`config.mk`:
```
export PLATFORM = ihp-sg13g2
export DESIGN_NAME = mux8_rr_collector
export DESIGN_NICKNAME = d
export VERILOG_FILES = /design/src/rtl/mux8_rr_collector.sv
export SDC_FILE = /design/constraint.sdc
export NUM_CORES = 1
export LEC_CHECK = 0
export ABC_AREA = 1
export BUFFER_PORTS_ARGS = -buffer_cell sg13g2_buf_2
export CAP_MARGIN = 25
export CORE_MARGIN = 25
export CORE_UTILIZATION = 50
export CTS_BUF_LIST = sg13g2_buf_8
export CTS_CLUSTER_DIAMETER = 30
export CTS_CLUSTER_SIZE = 6
export DETAILED_ROUTE_END_ITERATION = 12
export MAX_ROUTING_LAYER = Metal4
export PLACE_DENSITY = 0.79
export SKIP_CTS_REPAIR_TIMING = 1
export SYNTH_ARGS = -nofsm -noshare
export SYNTH_HDL_FRONTEND = slang
export SYNTH_SLANG_ARGS = --single-unit
```
`constraint.sdc`:
```
create_clock -name clk -period 4.85 [get_ports clk]
set_clock_uncertainty 0.15 [all_clocks]
set_input_delay 1.455 -clock clk [delete_from_list [all_inputs] [get_ports clk]]
set_output_delay 1.455 -clock clk [all_outputs]
set_load 0.01 [all_outputs]
```
`src/rtl/mux8_rr_collector.sv`:
```
// 8-to-1 round-robin collector: merges eight valid/ready lanes onto one registered
// output stream, tagging each word with its source lane on {s2,s1,s0}.
module mux8_rr_collector #(
    parameter int unsigned DATA_W = 8,
    parameter int unsigned CNT_W  = 16
) (
    input  logic                clk,
    input  logic                rst_n,
    input  logic                en,
    input  logic [7:0]          in_valid,
    input  logic [8*DATA_W-1:0] in_data,
    output logic [7:0]          in_ready,
    output logic                out_valid,
    input  logic                out_ready,
    output logic [DATA_W-1:0]   out_data,
    output logic                s0,
    output logic                s1,
    output logic                s2,
    output logic [CNT_W-1:0]    xfer_cnt
);

    logic [2:0]        ptr_q;
    logic [2:0]        sel_q;
    logic              valid_q;
    logic [DATA_W-1:0] data_q;
    logic [CNT_W-1:0]  cnt_q;

    logic [2:0]        grant_idx;
    logic              grant_found;
    logic              load_en;
    logic              accept;
    logic              xfer;

    // rst_n gates grants so in_ready stays low for the whole reset window
    assign load_en = rst_n & en & (~valid_q | out_ready);
    assign xfer    = valid_q & out_ready;
    assign accept  = |in_ready;

    always_comb begin
        grant_found = 1'b0;
        grant_idx   = '0;
        for (int i = 1; i <= 8; i++) begin
            if (!grant_found && in_valid[3'(ptr_q + 3'(i))]) begin
                grant_found = 1'b1;
                grant_idx   = 3'(ptr_q + 3'(i));
            end
        end
        in_ready = '0;
        if (load_en && grant_found) begin
            in_ready[grant_idx] = 1'b1;
        end
    end

    always_ff @(posedge clk or negedge rst_n) begin
        if (!rst_n) begin
            ptr_q   <= 3'd7;
            sel_q   <= '0;
            valid_q <= 1'b0;
            data_q  <= '0;
            cnt_q   <= '0;
        end else begin
            if (accept) begin
                ptr_q   <= grant_idx;
                sel_q   <= grant_idx;
                valid_q <= 1'b1;
                data_q  <= in_data[32'(grant_idx) * DATA_W +: DATA_W];
            end else if (xfer) begin
                valid_q <= 1'b0;
            end
            if (xfer) begin
                cnt_q <= cnt_q + CNT_W'(1);
            end
        end
    end

    assign out_valid = valid_q;
    assign out_data  = data_q;
    assign s0        = sel_q[0];
    assign s1        = sel_q[1];
    assign s2        = sel_q[2];
    assign xfer_cnt  = cnt_q;

endmodule

```
`ihp-sg13g2_excerpts/config.mk`:
```
# Excerpt of ihp-sg13g2/config.mk
# A value set with ?= is a default, which the design's own settings replace.
export DONT_USE_CELLS += \
sg13g2_lgcp_1 \
sg13g2_sighold \
sg13g2_slgcp_1 \
sg13g2_dfrbp_2
export IO_PLACER_V ?= Metal2
export IO_PLACER_H ?= Metal3
export CORE_MARGIN ?= 17.5
export PLACE_DENSITY ?= 0.65
export MIN_ROUTING_LAYER    ?= Metal2
export MAX_ROUTING_LAYER    ?= Metal5
```
`ihp-sg13g2_excerpts/tech.lef`:
```
# Excerpt of ihp-sg13g2/lef/sg13g2_tech.lef
LAYER Metal2
  TYPE ROUTING ;
  DIRECTION VERTICAL ;
  PITCH 0.48 ;
  WIDTH 0.20 ;
END Metal2
LAYER Metal3
  TYPE ROUTING ;
  DIRECTION HORIZONTAL ;
  PITCH 0.42 ;
  WIDTH 0.20 ;
END Metal3
LAYER Metal4
  TYPE ROUTING ;
  DIRECTION VERTICAL ;
  PITCH 0.48 ;
  WIDTH 0.20 ;
END Metal4
LAYER Metal5
  TYPE ROUTING ;
  DIRECTION HORIZONTAL ;
  PITCH 0.42 ;
  WIDTH 0.20 ;
END Metal5
# Excerpt of ihp-sg13g2/lef/sg13g2_stdcell.lef
SITE CoreSite
  CLASS CORE ;
  SIZE 0.48 BY 3.78 ;
END CoreSite
```
`ihp-sg13g2_excerpts/setRC.tcl`:
```
# Excerpt of ihp-sg13g2/setRC.tcl
# Resistance in kohm and capacitance in pF, per um of wire. Final timing uses extracted values instead.
set_layer_rc -layer Metal2 -resistance 2.53519E-03 -capacitance 1.69121E-04
set_layer_rc -layer Metal3 -resistance 1.54329E-03 -capacitance 1.82832E-04
set_layer_rc -layer Metal4 -resistance 6.31424E-04 -capacitance 1.66454E-04
set_layer_rc -layer Metal5 -resistance 6.84051E-04 -capacitance 8.57431E-05
set_wire_rc -signal -resistance 2.07259E-03 -capacitance 1.73072E-04
set_wire_rc -clock -resistance 2.48603E-03 -capacitance 1.44812E-04
```
`ihp-sg13g2_excerpts/cells.lib`:
```
/* Parts of the Liberty data used for synthesis and timing (excerpt, values as in the source). It
   holds, for a selection of cell families, the type with the most instances after synthesis of run
   1. It also covers part of the worst setup path after layout of run 1. Some of that path's arcs
   have their delay table, in full. The other tables are samples, cut to their first index points.
   Other cells, attributes and tables are omitted. */
/* ihp-sg13g2/lib/sg13g2_stdcell_typ_1p20V_25C.lib */
library (sg13g2_stdcell_typ_1p20V_25C) {
  delay_model : table_lookup;
  capacitive_load_unit (1,pf);
  leakage_power_unit : "1pW";
  time_unit : "1ns";
  voltage_unit : "1V";
  nom_temperature : 25;
  nom_voltage : 1.2;
  operating_conditions (sg13g2_stdcell_typ_1p20V_25C) {
    process : 1;
    temperature : 25;
    voltage : 1.2;
  }
  power_lut_template (POWER_7x7ds1) {
    variable_1 : input_transition_time;
    variable_2 : total_output_net_capacitance;
  }
  lu_table_template (TIMING_DELAY_7x7ds1) {
    variable_1 : input_net_transition;
    variable_2 : total_output_net_capacitance;
  }
  cell (sg13g2_buf_2) {
    area : 9.072;
    pin (X) {
      direction : "output";
      function : "A";
      timing () {
        related_pin : "A";
        timing_sense : positive_unate;
        timing_type : combinational;
        cell_rise (TIMING_DELAY_7x7ds1) {
          index_1 ("0.0186, 0.0966, 0.174, 0.3294, 0.6408, 1.263, 2.5074");
          index_2 ("0.001, 0.0468, 0.078, 0.1296, 0.216, 0.36, 0.6");
          values ( \
            "0.0560683, 0.126202, 0.169967, 0.241918, 0.362315, 0.562233, 0.895548", \
            "0.0935084, 0.164723, 0.20844, 0.280341, 0.400506, 0.601202, 0.934418", \
            "0.117733, 0.190429, 0.234213, 0.306203, 0.42641, 0.626761, 0.960431", \
            "0.152792, 0.229717, 0.272788, 0.344359, 0.46425, 0.664215, 0.997503", \
            "0.200937, 0.287749, 0.330368, 0.401223, 0.520785, 0.719891, 1.05289", \
            "0.26609, 0.368462, 0.411913, 0.48229, 0.601108, 0.800279, 1.13212", \
            "0.354724, 0.48041, 0.528316, 0.600564, 0.719995, 0.917843, 1.24889" \
          );
        }
      }
    }
    pin (A) {
      direction : "input";
      capacitance : 0.00261926;
    }
  }
  cell (sg13g2_inv_1) {
    area : 5.4432;
    cell_leakage_power : 63.0032;
    pin (Y) {
      direction : "output";
      function : "!(A)";
    }
    pin (A) {
      direction : "input";
      capacitance : 0.00286745;
    }
  }
  cell (sg13g2_inv_4) {
    area : 10.8864;
    pin (Y) {
      direction : "output";
      function : "!(A)";
      timing () {
        related_pin : "A";
        timing_sense : negative_unate;
        timing_type : combinational;
        cell_rise (TIMING_DELAY_7x7ds1) {
          index_1 ("0.0186, 0.0966, 0.174, 0.3294, 0.6408, 1.263, 2.5074");
          index_2 ("0.001, 0.0936, 0.156, 0.2592, 0.432, 0.72, 1.2");
          values ( \
            "0.01671, 0.0844096, 0.127816, 0.19952, 0.319393, 0.519524, 0.852236", \
            "0.031066, 0.126824, 0.17191, 0.243966, 0.363921, 0.563875, 0.897199", \
            "0.0379709, 0.16034, 0.210845, 0.285806, 0.406411, 0.6062, 0.939507", \
            "0.0459545, 0.212193, 0.275806, 0.363018, 0.491678, 0.694287, 1.02737", \
            "0.0547583, 0.287164, 0.373185, 0.487323, 0.642389, 0.864387, 1.20605", \
            "0.0626853, 0.384039, 0.507319, 0.662527, 0.868879, 1.14411, 1.53181", \
            "0.0663318, 0.503964, 0.678712, 0.903827, 1.19042, 1.56368, 2.05668" \
          );
        }
      }
    }
    pin (A) {
      direction : "input";
      capacitance : 0.0112211;
    }
  }
  cell (sg13g2_nand2_1) {
    area : 7.2576;
    cell_leakage_power : 81.2456;
    pin (Y) {
      direction : "output";
      function : "!(A*B)";
      internal_power () {
        related_pin : "B";
        rise_power (POWER_7x7ds1) {
          index_1 ("0.0186, 0.0966, 0.174");
          index_2 ("0.001, 0.0234, 0.039");
          values ( \
            "0.00191815, 0.00206323, 0.00203896", \
            "0.00176814, 0.00192937, 0.00193448", \
            "0.00188254, 0.00186873, 0.00190522" \
          );
        }
      }
    }
    pin (A) {
      direction : "input";
      capacitance : 0.00288593;
    }
    pin (B) {
      direction : "input";
      capacitance : 0.00297812;
    }
  }
  cell (sg13g2_nor2_1) {
    area : 7.2576;
    cell_leakage_power : 82.9235;
    pin (Y) {
      direction : "output";
      function : "!(A+B)";
      internal_power () {
        related_pin : "B";
        rise_power (POWER_7x7ds1) {
          index_1 ("0.0186, 0.0966, 0.174");
          index_2 ("0.001, 0.0234");
          values ( \
            "0.00214703, 0.00254861", \
            "0.00206685, 0.00230515", \
            "0.00221496, 0.00228389" \
          );
        }
      }
    }
    pin (A) {
      direction : "input";
      capacitance : 0.00304068;
    }
    pin (B) {
      direction : "input";
      capacitance : 0.00291906;
    }
  }
  cell (sg13g2_nor2_2) {
    area : 10.8864;
    pin (Y) {
      direction : "output";
      function : "!(A+B)";
      timing () {
        related_pin : "B";
        timing_sense : negative_unate;
        timing_type : combinational;
        cell_rise (TIMING_DELAY_7x7ds1) {
          index_1 ("0.0186, 0.0966, 0.174, 0.3294, 0.6408, 1.263, 2.5074");
          index_2 ("0.001, 0.0234, 0.039, 0.0648, 0.108, 0.18, 0.3");
          values ( \
            "0.0310609, 0.0993172, 0.144975, 0.219761, 0.344584, 0.552478, 0.899323", \
            "0.0515849, 0.133242, 0.179925, 0.255235, 0.380412, 0.588677, 0.935714", \
            "0.062146, 0.161613, 0.212425, 0.289809, 0.415365, 0.623506, 0.970105", \
            "0.0767924, 0.204997, 0.266687, 0.354271, 0.486423, 0.696637, 1.04305", \
            "0.0960221, 0.26652, 0.346924, 0.456857, 0.612191, 0.839146, 1.19266", \
            "0.121341, 0.34647, 0.454533, 0.599503, 0.797765, 1.07213, 1.46405", \
            "0.153764, 0.45101, 0.594452, 0.790402, 1.05603, 1.41106, 1.90204" \
          );
        }
      }
    }
    pin (A) {
      direction : "input";
      capacitance : 0.00580332;
    }
    pin (B) {
      direction : "input";
      capacitance : 0.00560432;
    }
  }
}
```
# [The excerpt's cells in the synthesized netlist of run 1]
[synth_cell_usage] cell="nand2_1" count=115 total_area_um2=834.6
[synth_cell_usage] cell="nor2_1" count=44 total_area_um2=319.3
[synth_cell_usage] cell="inv_1" count=35 total_area_um2=190.5
[synth_cell_usage] cell="nor2_2" count=4 total_area_um2=43.5
[synth_cell_usage] cell="buf_2" count=3 total_area_um2=27.2
[synth_cell_usage] cell="inv_4" count=1 total_area_um2=10.9
[synth_cell_usage] cell="other types (20)" count=202 total_area_um2=3284.1
[synth_cell_usage] cell="all cells" count=404 total_area_um2=4710.2

# [Worst setup path after layout of run 1, arc by arc]
# Loads are pin plus wire capacitance. Wire resistance can move a delay away from a plain table lookup.
[layout_path_start] path_kind="input to output" input_arrival_ns=1.4550
[layout_arcs] cell="buf_2" arc="A->X" edge_in_out="fall->fall" input_wire_delay_ns=0.0001 input_transition_ns=0.0001 load_cap_pF=0.0071 cell_delay_ns=0.0606 out_arrival_ns=1.5157
[layout_arcs] cell="inv_1" arc="A->Y" edge_in_out="fall->rise" input_wire_delay_ns=0.0001 input_transition_ns=0.0234 load_cap_pF=0.0035 cell_delay_ns=0.0290 out_arrival_ns=1.5447
[layout_arcs] cell="nor2_1" arc="B->Y" edge_in_out="rise->fall" input_wire_delay_ns=0.0000 input_transition_ns=0.0226 load_cap_pF=0.0042 cell_delay_ns=0.0307 out_arrival_ns=1.5754
[layout_arcs] cell="nor2_1" arc="A->Y" edge_in_out="fall->rise" input_wire_delay_ns=0.0000 input_transition_ns=0.0414 load_cap_pF=0.0074 cell_delay_ns=0.0866 out_arrival_ns=1.6620
[layout_arcs] cell="nand2_1" arc="A->Y" edge_in_out="rise->fall" input_wire_delay_ns=0.0001 input_transition_ns=0.0775 load_cap_pF=0.0083 cell_delay_ns=0.0823 out_arrival_ns=1.7444
[layout_arcs] cell="nand3_1" arc="A->Y" edge_in_out="fall->rise" input_wire_delay_ns=0.0001 input_transition_ns=0.0680 load_cap_pF=0.0115 cell_delay_ns=0.0763 out_arrival_ns=1.8208
[layout_arcs] cell="nand2_2" arc="B->Y" edge_in_out="rise->fall" input_wire_delay_ns=0.0002 input_transition_ns=0.0770 load_cap_pF=0.0109 cell_delay_ns=0.0751 out_arrival_ns=1.8960
[layout_arcs] cell="nor2_2" arc="B->Y" edge_in_out="fall->rise" input_wire_delay_ns=0.0001 input_transition_ns=0.0516 load_cap_pF=0.0163 cell_delay_ns=0.0902 out_arrival_ns=1.9863
[layout_arcs] cell="nand3_1" arc="B->Y" edge_in_out="rise->fall" input_wire_delay_ns=0.0001 input_transition_ns=0.0865 load_cap_pF=0.0199 cell_delay_ns=0.1963 out_arrival_ns=2.1827
[layout_arcs] cell="buf_1" arc="A->X" edge_in_out="fall->fall" input_wire_delay_ns=0.0000 input_transition_ns=0.1902 load_cap_pF=0.0045 cell_delay_ns=0.1173 out_arrival_ns=2.3001
[layout_arcs] cell="o21ai_1" arc="A2->Y" edge_in_out="fall->rise" input_wire_delay_ns=0.0000 input_transition_ns=0.0298 load_cap_pF=0.0092 cell_delay_ns=0.1204 out_arrival_ns=2.4206
[layout_arcs] cell="nor2_1" arc="B->Y" edge_in_out="rise->fall" input_wire_delay_ns=0.0001 input_transition_ns=0.1220 load_cap_pF=0.0054 cell_delay_ns=0.0633 out_arrival_ns=2.4840
[layout_arcs] cell="nand3_1" arc="A->Y" edge_in_out="fall->rise" input_wire_delay_ns=0.0000 input_transition_ns=0.0417 load_cap_pF=0.0223 cell_delay_ns=0.0985 out_arrival_ns=2.5825
[layout_arcs] cell="nand2_2" arc="A->Y" edge_in_out="rise->fall" input_wire_delay_ns=0.0002 input_transition_ns=0.1124 load_cap_pF=0.0266 cell_delay_ns=0.1214 out_arrival_ns=2.7041
[layout_arcs] cell="inv_4" arc="A->Y" edge_in_out="fall->rise" input_wire_delay_ns=0.0002 input_transition_ns=0.1019 load_cap_pF=0.0117 cell_delay_ns=0.0428 out_arrival_ns=2.7471
[layout_arcs] cell="nand2_2" arc="B->Y" edge_in_out="rise->fall" input_wire_delay_ns=0.0001 input_transition_ns=0.0334 load_cap_pF=0.0283 cell_delay_ns=0.0989 out_arrival_ns=2.8460
[layout_arcs] cell="nor2_1" arc="B->Y" edge_in_out="fall->rise" input_wire_delay_ns=0.0003 input_transition_ns=0.1277 load_cap_pF=0.0070 cell_delay_ns=0.1040 out_arrival_ns=2.9504
[layout_arcs] cell="buf_2" arc="A->X" edge_in_out="rise->rise" input_wire_delay_ns=0.0001 input_transition_ns=0.0897 load_cap_pF=0.0136 cell_delay_ns=0.1096 out_arrival_ns=3.0601
[layout_path_end] arrival_ns=3.0603 t_required_ns=3.2450 path_slack_ns=0.1847

==> results of run 1 <==
worst max-delay path by stage:
stage | from | end | slack [ns]
6_report | in_valid[2] | in_ready[1] | 0.18
5_1_grt | in_valid[5] | in_ready[0] | -0.002
4_1_cts | in_valid[0] | in_ready[1] | 0.1
3_5_place_dp | in_valid[0] | in_ready[1] | 0.09
3_3_place_gp | in_valid[7] | in_ready[5] | 0.16
2_1_floorplan | in_valid[0] | in_ready[3] | 0.36
layer usage:
layer	GRT usage	wire [um]
Metal5	-	0
Metal4	0.00127	521
Metal3	0.113	4890
Metal2	0.226	7390
cell usage after synthesis, types with 2 or more instances:
library cell  instances
a21o_1                2
a21oi_1              17
a21oi_2               2
buf_1                 9
buf_2                 3
buf_4                 2
buf_8                 3
dfrbpq_1             31
inv_1                35
nand2_1             115
nand2_2               4
nand2b_1              4
nand3_1              61
nand4_1              22
nor2_1               44
nor2_2                4
nor2b_1              12
nor3_1                4
o21ai_1               7
xnor2_1              14
xor2_1                4
per-stage QoR:
step / area [um^2] / utilization / worst slack [ns]
2_1_floorplan: 4710 / - / 0.364
3_3_place_gp: 5770 / 0.633 / 0.156
3_5_place_dp: 5770 / 0.633 / 0.0921
4_1_cts: 5990 / 0.657 / 0.0969
5_1_grt: 6040 / 0.663 / -0.00177
6_report: 6040 / 0.663 / 0.185
worst register-to-register path, stage delays in order (launching register included):
cell	delay, ns
dfrbpq_1	0.23
buf_1	0.16
xnor2_1	0.24
nand2_1	0.13
nand3_1	0.09
nand2_2	0.08
nor2_2	0.09
nand3_1	0.20
buf_1	0.12
o21ai_1	0.12
nor2_1	0.06
nand3_1	0.10
nand2_2	0.12
buf_1	0.13
buf_1	0.15
buf_1	0.16
nand2_1	0.06
nand2_1	0.05
nand2_1	0.04
nand2_1	0.06
nor2b_1	0.09
a21oi_1	0.08
kinds of logic after synthesis:
kind of cell | after synthesis | synth area share
and+or+nand+nor | 273 | 0.479
buffers and inverters | 54 | 0.0851
DFF | 31 | 0.322
AOI/OAI and AO/OA | 28 | 0.0578
xor gates and xnor gates | 18 | 0.0555
flip-flops by register name, summed over array words and instances, names as in the netlist:
register   cells
sel_q          3
ptr_q          3
out_valid      1
xfer_cnt      16
out_data       8
area by class of cell:
class	count	area, um^2
clock buffer	9	212
clock inverter	1	5.44
fill	516	3080
inverter	37	209
multi-input combinational	319	2800
sequential	31	1520
timing repair buffer	151	1300
==> flow_summary_export.csv, run 1 <==
group,metric,value,unit
status,status,"finished clean",
sta,fmax,0.214,GHz
clocking,cts.sinks,31,
routing,antenna_left,0,
clocking,clk_latency,0.16,ns
run,drv_cap,0,
global_route,grt_pass1_wl,19900,um
setup_path,start_kind,"input port",
setup_path,path_class,"input port to output port",
global_route,antenna_found_initial,0,
global_route,track_usage,0.113,
sta,tightestPinTransition,0.232,ns
clocking,htree_levels,3,
clocking,clk_path_buf_depth,2,
clocking,cts_tree,"built",
setup_path,setup.worst_path.end_class,"output port",
setup_path,crit_arrival,3.06,ns
min_path,whs_endpoint,"xfer_cnt[15]$_DFFE_PN0P_",
global_route,grt_pass1_vias,3063,
synth,synthCells,404,
setup_path,cp.depth,18,
routing,firstDrtPassIters,4,
min_path,hold_path.class,"register to register",
sta,setup-tns-final,0,ns
synth,yosysTopAreaCell,"dfrbpq_1",
setup_path,rr_worst_depth,21,
routing,vias,3060,
clocking,root_buffer,"buf_8",
min_path,hold-path-cell-count,1,
setup_path,slowest_stage,"nand3_1",
place,gp_congestion,0.719,
setup_path,reg2reg_to,"out_data[7]$_DFFE_PN0P_",
floorplanning,start_util,0.517,
layout,syn_to_final_growth,28.3,%
clocking,cts.clk_slew.worst_paths,0.02,ns
floorplanning,die_w,147,um
sta,maxSlewHeadroom,0.907,
place,portBuffers,111,
layout,drive_gt1_frac,0.246,
floorplanning,dieArea,21600,um^2
floorplanning,fp-row-count,25,
layout,final_cells,548,
routing,drt-total-wl,12800,um
floorplanning,coreArea,9120,um^2
sta,finalSetupViolCount,0,
sta,holdWs,0.140,ns
synth,ys_types,26,
sta,drv_fanout,0,
setup_path,crit_path_max_incr_delay,0.20,ns
sta,hold_viol,0,
layout,final_cell_mix,"114 x nand2_1, 111 x buf_2, 61 x nand3_1, 44 x nor2_1, 40 x buf_1",
sta,period_needed,4.67,ns
setup_path,path_buf_inv,5,
routing,drt_iter0_markers,185,
sta,drv_slew,0,
synth,synth_area,4710,um^2
place,dpl.hpwl,11000,um
routing,remaining_drc_errors,0,
min_path,hp-start,"xfer_cnt[15]$_DFFE_PN0P_",
floorplanning,boundaryPins,112,
setup_path,crit_chain,"buf_2, inv_1, nor2_1, nor2_1, nand2_1, nand3_1, nand2_2, nor2_2, nand3_1, buf_1, o21ai_1, nor2_1, nand3_1, nand2_2, inv_4, nand2_2, nor2_1, buf_2",
synth,ys_warn_count,1,
floorplanning,die_h,147,um
setup_path,r2r_slack,2.04,ns
setup_path,cpMostUsedCell,"nor2_1",
floorplanning,tapCellCount,0,
synth,syn_area_per_cell,11.7,um^2
synth,synth_flop_cell,"dfrbpq_1",
synth,synth_top_area_frac,0.322,
layout,final_nets,625,
clocking,numCtsBuffers,9,
setup_path,critPathTopFamily,"simple AND/OR/NAND/NOR gates",
layout,insertedDiodeCount,0,
routing,via_per_inst,5.58,
place,dp.cells,532,
synth,synth_seq_cells,31,
global_route,grt.overflow.total,0,
setup_path,rr_startpoint,"ptr_q[0]$_DFFE_PN1P_",
synth,yosysSeqAreaShare,0.322,
sta,fin_crit_sh,0.962,
global_route,grt_max_degree,9,
synth,synthesis.nets,480,
synth,synthTopCellsByArea,"dfrbpq_1 32%, nand2_1 18%, nand3_1 12%, nor2_1 6.8%, nand4_1 5.1%",
setup_path,critPathRequiredTime,3.24,ns
setup_path,cp_max_fo,5,
routing,wl_per_cell,23.4,um
layout,final_common_cell,"nand2_1",
Power of run 1 is left out: the tool's default activity adds up to more than one toggle a clock period on the data nets, which glitch-free logic cannot reach.
==> run 2: changes to the inputs <==
--- a/config.mk
+++ b/config.mk
@@ -16,6 +16,7 @@
 export DETAILED_ROUTE_END_ITERATION = 12
 export MAX_ROUTING_LAYER = Metal4
 export PLACE_DENSITY = 0.79
+export RECOVER_POWER = 25
 export SKIP_CTS_REPAIR_TIMING = 1
 export SYNTH_ARGS = -nofsm -noshare
 export SYNTH_HDL_FRONTEND = slang
==> constraint.sdc (replaced) <==
create_clock -name clk -period 6.05 [get_ports clk]
set_clock_uncertainty 0.15 [all_clocks]
set_input_delay 1.815 -clock clk [delete_from_list [all_inputs] [get_ports clk]]
set_output_delay 1.815 -clock clk [all_outputs]
set_load 0.01 [all_outputs]
==> run 2 against run 1 <==
Compared with the run above: die area unchanged; first-iteration DRC count rose by 6.5%; via count shrank 0.59%; wire length shrank 0.19%; final cell count decreased by 1.3%; hold slack lost 0.0029 ns; core utilization decreased by 0.92 points; highest routed layer unchanged.
==> flow_summary_export.csv, run 2 (synthesized netlist as in run 1, its figures left out) <==
group,metric,value,unit
status,status,"finished clean",
sta,drv_fanout,0,
layout,fin_area,5960,um^2
floorplanning,boundaryPins,112,
min_path,hp-start,"xfer_cnt[15]$_DFFE_PN0P_",
routing,firstDrtPassIters,5,
setup_path,slowest_stage,"nand3_1",
global_route,antenna_found_initial,0,
routing,via_per_inst,5.62,
global_route,grt_pass1_vias,3018,
setup_path,path_buf_inv,6,
clocking,htree_levels,3,
setup_path,reg2reg_to,"out_data[7]$_DFFE_PN0P_",
setup_path,crit_arrival,3.62,ns
setup_path,start_kind,"input port",
floorplanning,start_util,0.517,
clocking,cts_tree,"built",
routing,vias,3042,
floorplanning,coreArea,9120,um^2
clocking,cts.clk_slew.worst_paths,0.02,ns
clocking,clk_path_buf_depth,2,
routing,remaining_drc_errors,0,
setup_path,crit_chain,"buf_2, nand2_1, inv_1, nor2_1, nand2_1, o21ai_1, nor2_1, nor2_1, nand3_1, nor3_2, nand2_1, a21oi_1, nor2_2, buf_1, buf_1, nand2_2, nor2_2, inv_1, nor2_1, buf_2",
min_path,hold_path.class,"register to register",
routing,drt_iter0_markers,197,
layout,multiInputGateArea,2790,um^2
setup_path,cp_max_fo,8,
setup_path,critPathTopFamily,"simple AND/OR/NAND/NOR gates",
sta,hold_viol,0,
clocking,root_buffer,"buf_8",
setup_path,r2r_slack,3.20,ns
setup_path,rr_startpoint,"ptr_q[0]$_DFFE_PN1P_",
global_route,track_usage,0.112,
floorplanning,fp-row-count,25,
floorplanning,die_w,147,um
layout,drive_gt1_frac,0.222,
clocking,clk_latency,0.16,ns
clocking,numCtsBuffers,9,
setup_path,cpMostUsedCell,"nor2_1",
clocking,cts.sinks,31,
sta,holdWs,0.137,ns
sta,finalSetupViolCount,0,
routing,wl_per_cell,23.6,um
global_route,grt_pass1_wl,19700,um
floorplanning,tapCellCount,0,
global_route,grt_max_degree,9,
layout,final_common_cell,"nand2_1",
run,drv_cap,0,
routing,drt-total-wl,12800,um
place,gp_congestion,0.715,
place,dpl.hpwl,11000,um
min_path,whs_endpoint,"xfer_cnt[15]$_DFFE_PN0P_",
sta,fmax,0.179,GHz
sta,period_needed,5.58,ns
setup_path,setup.worst_path.end_class,"output port",
sta,tightestPinTransition,0.296,ns
sta,drv_slew,0,
layout,syn_to_final_growth,26.5,%
layout,n_fill_cell,511,
layout,largest_register_ffs,16,
sta,setup-tns-final,0,ns
sta,rsz0062_at_grt,"false",
place,portBuffers,111,
layout,final_cell_mix,"115 x nand2_1, 98 x buf_2, 61 x nand3_1, 46 x buf_1, 44 x nor2_1",
place,place_area,5760,um^2
routing,antenna_left,0,
layout,seqCellArea,1520,um^2
sta,fin_crit_sh,0.922,
setup_path,rr_worst_depth,22,
floorplanning,dieArea,21600,um^2
floorplanning,die_h,147,um
setup_path,path_class,"input port to output port",
min_path,hold-path-cell-count,1,
global_route,grt.overflow.total,0,
sta,maxSlewHeadroom,0.882,
setup_path,crit_path_max_incr_delay,0.21,ns
layout,insertedDiodeCount,0,
setup_path,critPathRequiredTime,4.09,ns
layout,final_nets,618,
==> run 2: cell count changes in the layout (fill, tap and decap cells not counted), sizes merged <==
cell and delta:
buf -7
==> run 2: final cells by class <==
| class | instances | share of cell area |
|---|---|---|
| Multi-Input combinational cell | 319 | 0.468 |
| Sequential cell | 31 | 0.255 |
| Timing Repair Buffer | 144 | 0.205 |
| Clock buffer | 9 | 0.0356 |
| Inverter | 37 | 0.0350 |
| Clock inverter | 1 | 0.000914 |
==> run 2: metal layers <==
layer / GRT usage / vias to the layer above / routed length [um]
Metal4: 0 / 0 / 534
Metal3: 0.113 / 92 / 4990
Metal2: 0.223 / 1337 / 7260
Metal5: - / - / 0
Metal1: - / 1613 / -
==> run 2: worst max-delay path by stage <==
| stage | from | end | slack, ns | cells past startpoint |
|---|---|---|---|---|
| after floorplan | in_valid[0] | in_ready[3] | 0.84 | 17 |
| after global placement | in_valid[2] | in_ready[0] | 0.58 | 17 |
| after detailed placement | in_valid[1] | in_ready[4] | 0.49 | 20 |
| after CTS | in_valid[1] | in_ready[5] | 0.48 | 20 |
| after global routing | in_valid[3] | in_ready[2] | 0.22 | 19 |
| final | in_valid[3] | in_ready[4] | 0.47 | 20 |
==> run 2: stage by stage <==
step / std cells / utilization / setup WS, ns
detailed placement: 531 / 0.632 / 0.491
global route: 541 / 0.654 / 0.223
global placement: 531 / 0.632 / 0.584
CTS: 541 / 0.656 / 0.480
floorplan: 404 / - / 0.844
finish: 541 / 0.654 / 0.470
Power of run 2 is left out for the same reason.
==> run 3: changes to the inputs <==
--- a/config.mk
+++ b/config.mk
@@ -8,6 +8,7 @@
 export ABC_AREA = 1
 export BUFFER_PORTS_ARGS = -buffer_cell sg13g2_buf_2
 export CAP_MARGIN = 25
+export CORE_ASPECT_RATIO = 1.25
 export CORE_MARGIN = 25
 export CORE_UTILIZATION = 50
 export CTS_BUF_LIST = sg13g2_buf_8
==> run 3 against run 2 <==
Compared with the run above: first-iteration DRC count increased by 16%; clock-buffer cell count unchanged; via count increased by 0.26%; final cell count decreased by 0.55%; hold slack got worse by 0.011 ns; sequential share of layout area increased by 0.078 points; core utilization about the same; global-route usage decreased by 0.13 points.
==> flow_summary_export.csv, run 3 (synthesized netlist as in run 1, its figures left out) <==
group,metric,value,unit
layout,final_cell_mix,"115 x nand2_1, 100 x buf_2, 61 x nand3_1, 44 x nor2_1, 41 x buf_1",
clocking,numCtsBuffers,9,
floorplanning,coreArea,9090,um^2
clocking,cts.clk_slew.worst_paths,0.02,ns
clocking,root_buffer,"buf_8",
clocking,cts_tree,"built",
sta,setup-tns-final,0,ns
place,portBuffers,111,
floorplanning,start_util,0.518,
layout,largest_register_ffs,16,
setup_path,setup.worst_path.end_class,"output port",
sta,drv_slew,0,
sta,maxSlewHeadroom,0.907,
min_path,hold-path-cell-count,1,
floorplanning,boundaryPins,112,
clocking,cts.sinks,31,
routing,drt-total-wl,12800,um
setup_path,reg2reg_to,"out_data[6]$_DFFE_PN0P_",
clocking,clk_latency,0.17,ns
sta,drv_fanout,0,
floorplanning,die_h,159,um
setup_path,slowest_stage,"nand3_1",
global_route,grt_pass1_vias,2994,
global_route,antenna_found_initial,0,
sta,fin_crit_sh,0.925,
sta,rsz0062_at_grt,"false",
place,dpl.hpwl,11000,um
status,status,"finished clean",
layout,final_nets,615,
setup_path,crit_arrival,3.63,ns
setup_path,rr_startpoint,"ptr_q[1]$_DFFE_PN1P_",
min_path,hold_path.class,"register to register",
layout,n_fill_cell,519,
floorplanning,die_w,137,um
min_path,whs_endpoint,"xfer_cnt[15]$_DFFE_PN0P_",
sta,tightestPinTransition,0.233,ns
setup_path,crit_path_max_incr_delay,0.21,ns
floorplanning,tapCellCount,0,
sta,hold_viol,0,
sta,finalSetupViolCount,0,
setup_path,critPathRequiredTime,4.09,ns
place,gp_congestion,0.691,
setup_path,cpMostUsedCell,"nor2_1",
setup_path,path_class,"input port to output port",
global_route,grt_max_degree,9,
routing,vias,3050,
routing,via_per_inst,5.67,
setup_path,rr_worst_depth,19,
layout,insertedDiodeCount,0,
floorplanning,dieArea,21700,um^2
global_route,grt_pass1_wl,19700,um
layout,final_common_cell,"nand2_1",
layout,drive_gt1_frac,0.227,
setup_path,r2r_slack,3.37,ns
global_route,track_usage,0.111,
routing,wl_per_cell,23.7,um
layout,syn_to_final_growth,26.1,%
global_route,grt.overflow.total,0,
run,drv_cap,0,
sta,fmax,0.179,GHz
routing,firstDrtPassIters,4,
routing,remaining_drc_errors,0,
min_path,hp-start,"xfer_cnt[15]$_DFFE_PN0P_",
setup_path,start_kind,"input port",
routing,drt_iter0_markers,229,
setup_path,cp_max_fo,8,
setup_path,crit_chain,"buf_2, inv_1, nor2_1, nor2_1, nand2_1, nand3_1, nand2_2, nor2_2, nand3_1, nor3_2, nand2_1, a21oi_1, nor2_2, buf_1, a21oi_2, inv_1, nor2_1, buf_2",
sta,period_needed,5.59,ns
clocking,clk_path_buf_depth,2,
floorplanning,fp-row-count,28,
routing,antenna_left,0,
clocking,htree_levels,3,
-- run 3: cell type report --
class	count	area, um^2	share of cell area
Inverter	37	209	0.0351
Multi-Input combinational cell	319	2790	0.470
Sequential cell	31	1520	0.256
Clock buffer	9	212	0.0357
Timing Repair Buffer	141	1200	0.203
Clock inverter	1	5.44	0.000916
-- run 3: layer usage --
layer   up-vias  GRT usage  wire, um
Metal2     1342      0.227      7230
Metal5        -          -         0
Metal4        0          0       642
Metal1     1610          -         -
Metal3       98      0.106      4880
-- run 3: how the worst max path moves through the flow --
stage,start,to,depth (start not counted)
after CTS,in_valid[2],in_ready[6],18
final,in_valid[2],in_ready[7],18
after global routing,in_valid[3],in_ready[7],18
after detailed placement,in_valid[2],in_ready[6],18
after floorplan,in_valid[0],in_ready[3],17
after global placement,in_valid[2],in_ready[6],18
-- run 3: worst max-delay path, delay by kind of cell --
family                 cells  cell delay (ns)
buffers and inverters      5             0.42
AOI/OAI and AO/OA          2             0.29
and+or+nand+nor           11             1.09
-- run 3: through the flow --
stage                     utilization  hold slack (ns)  worst slack (ns)  std cells  cell area [um^2]
after floorplan                     -            0.136             0.844        404              4710
after global placement          0.631            0.121             0.584        528              5740
after detailed placement        0.631            0.129             0.490        528              5740
after CTS                       0.655            0.131             0.487        538              5960
after global routing            0.653            0.152             0.261        538              5940
final                           0.653            0.127             0.456        538              5940
Power of run 3 is left out for the same reason.
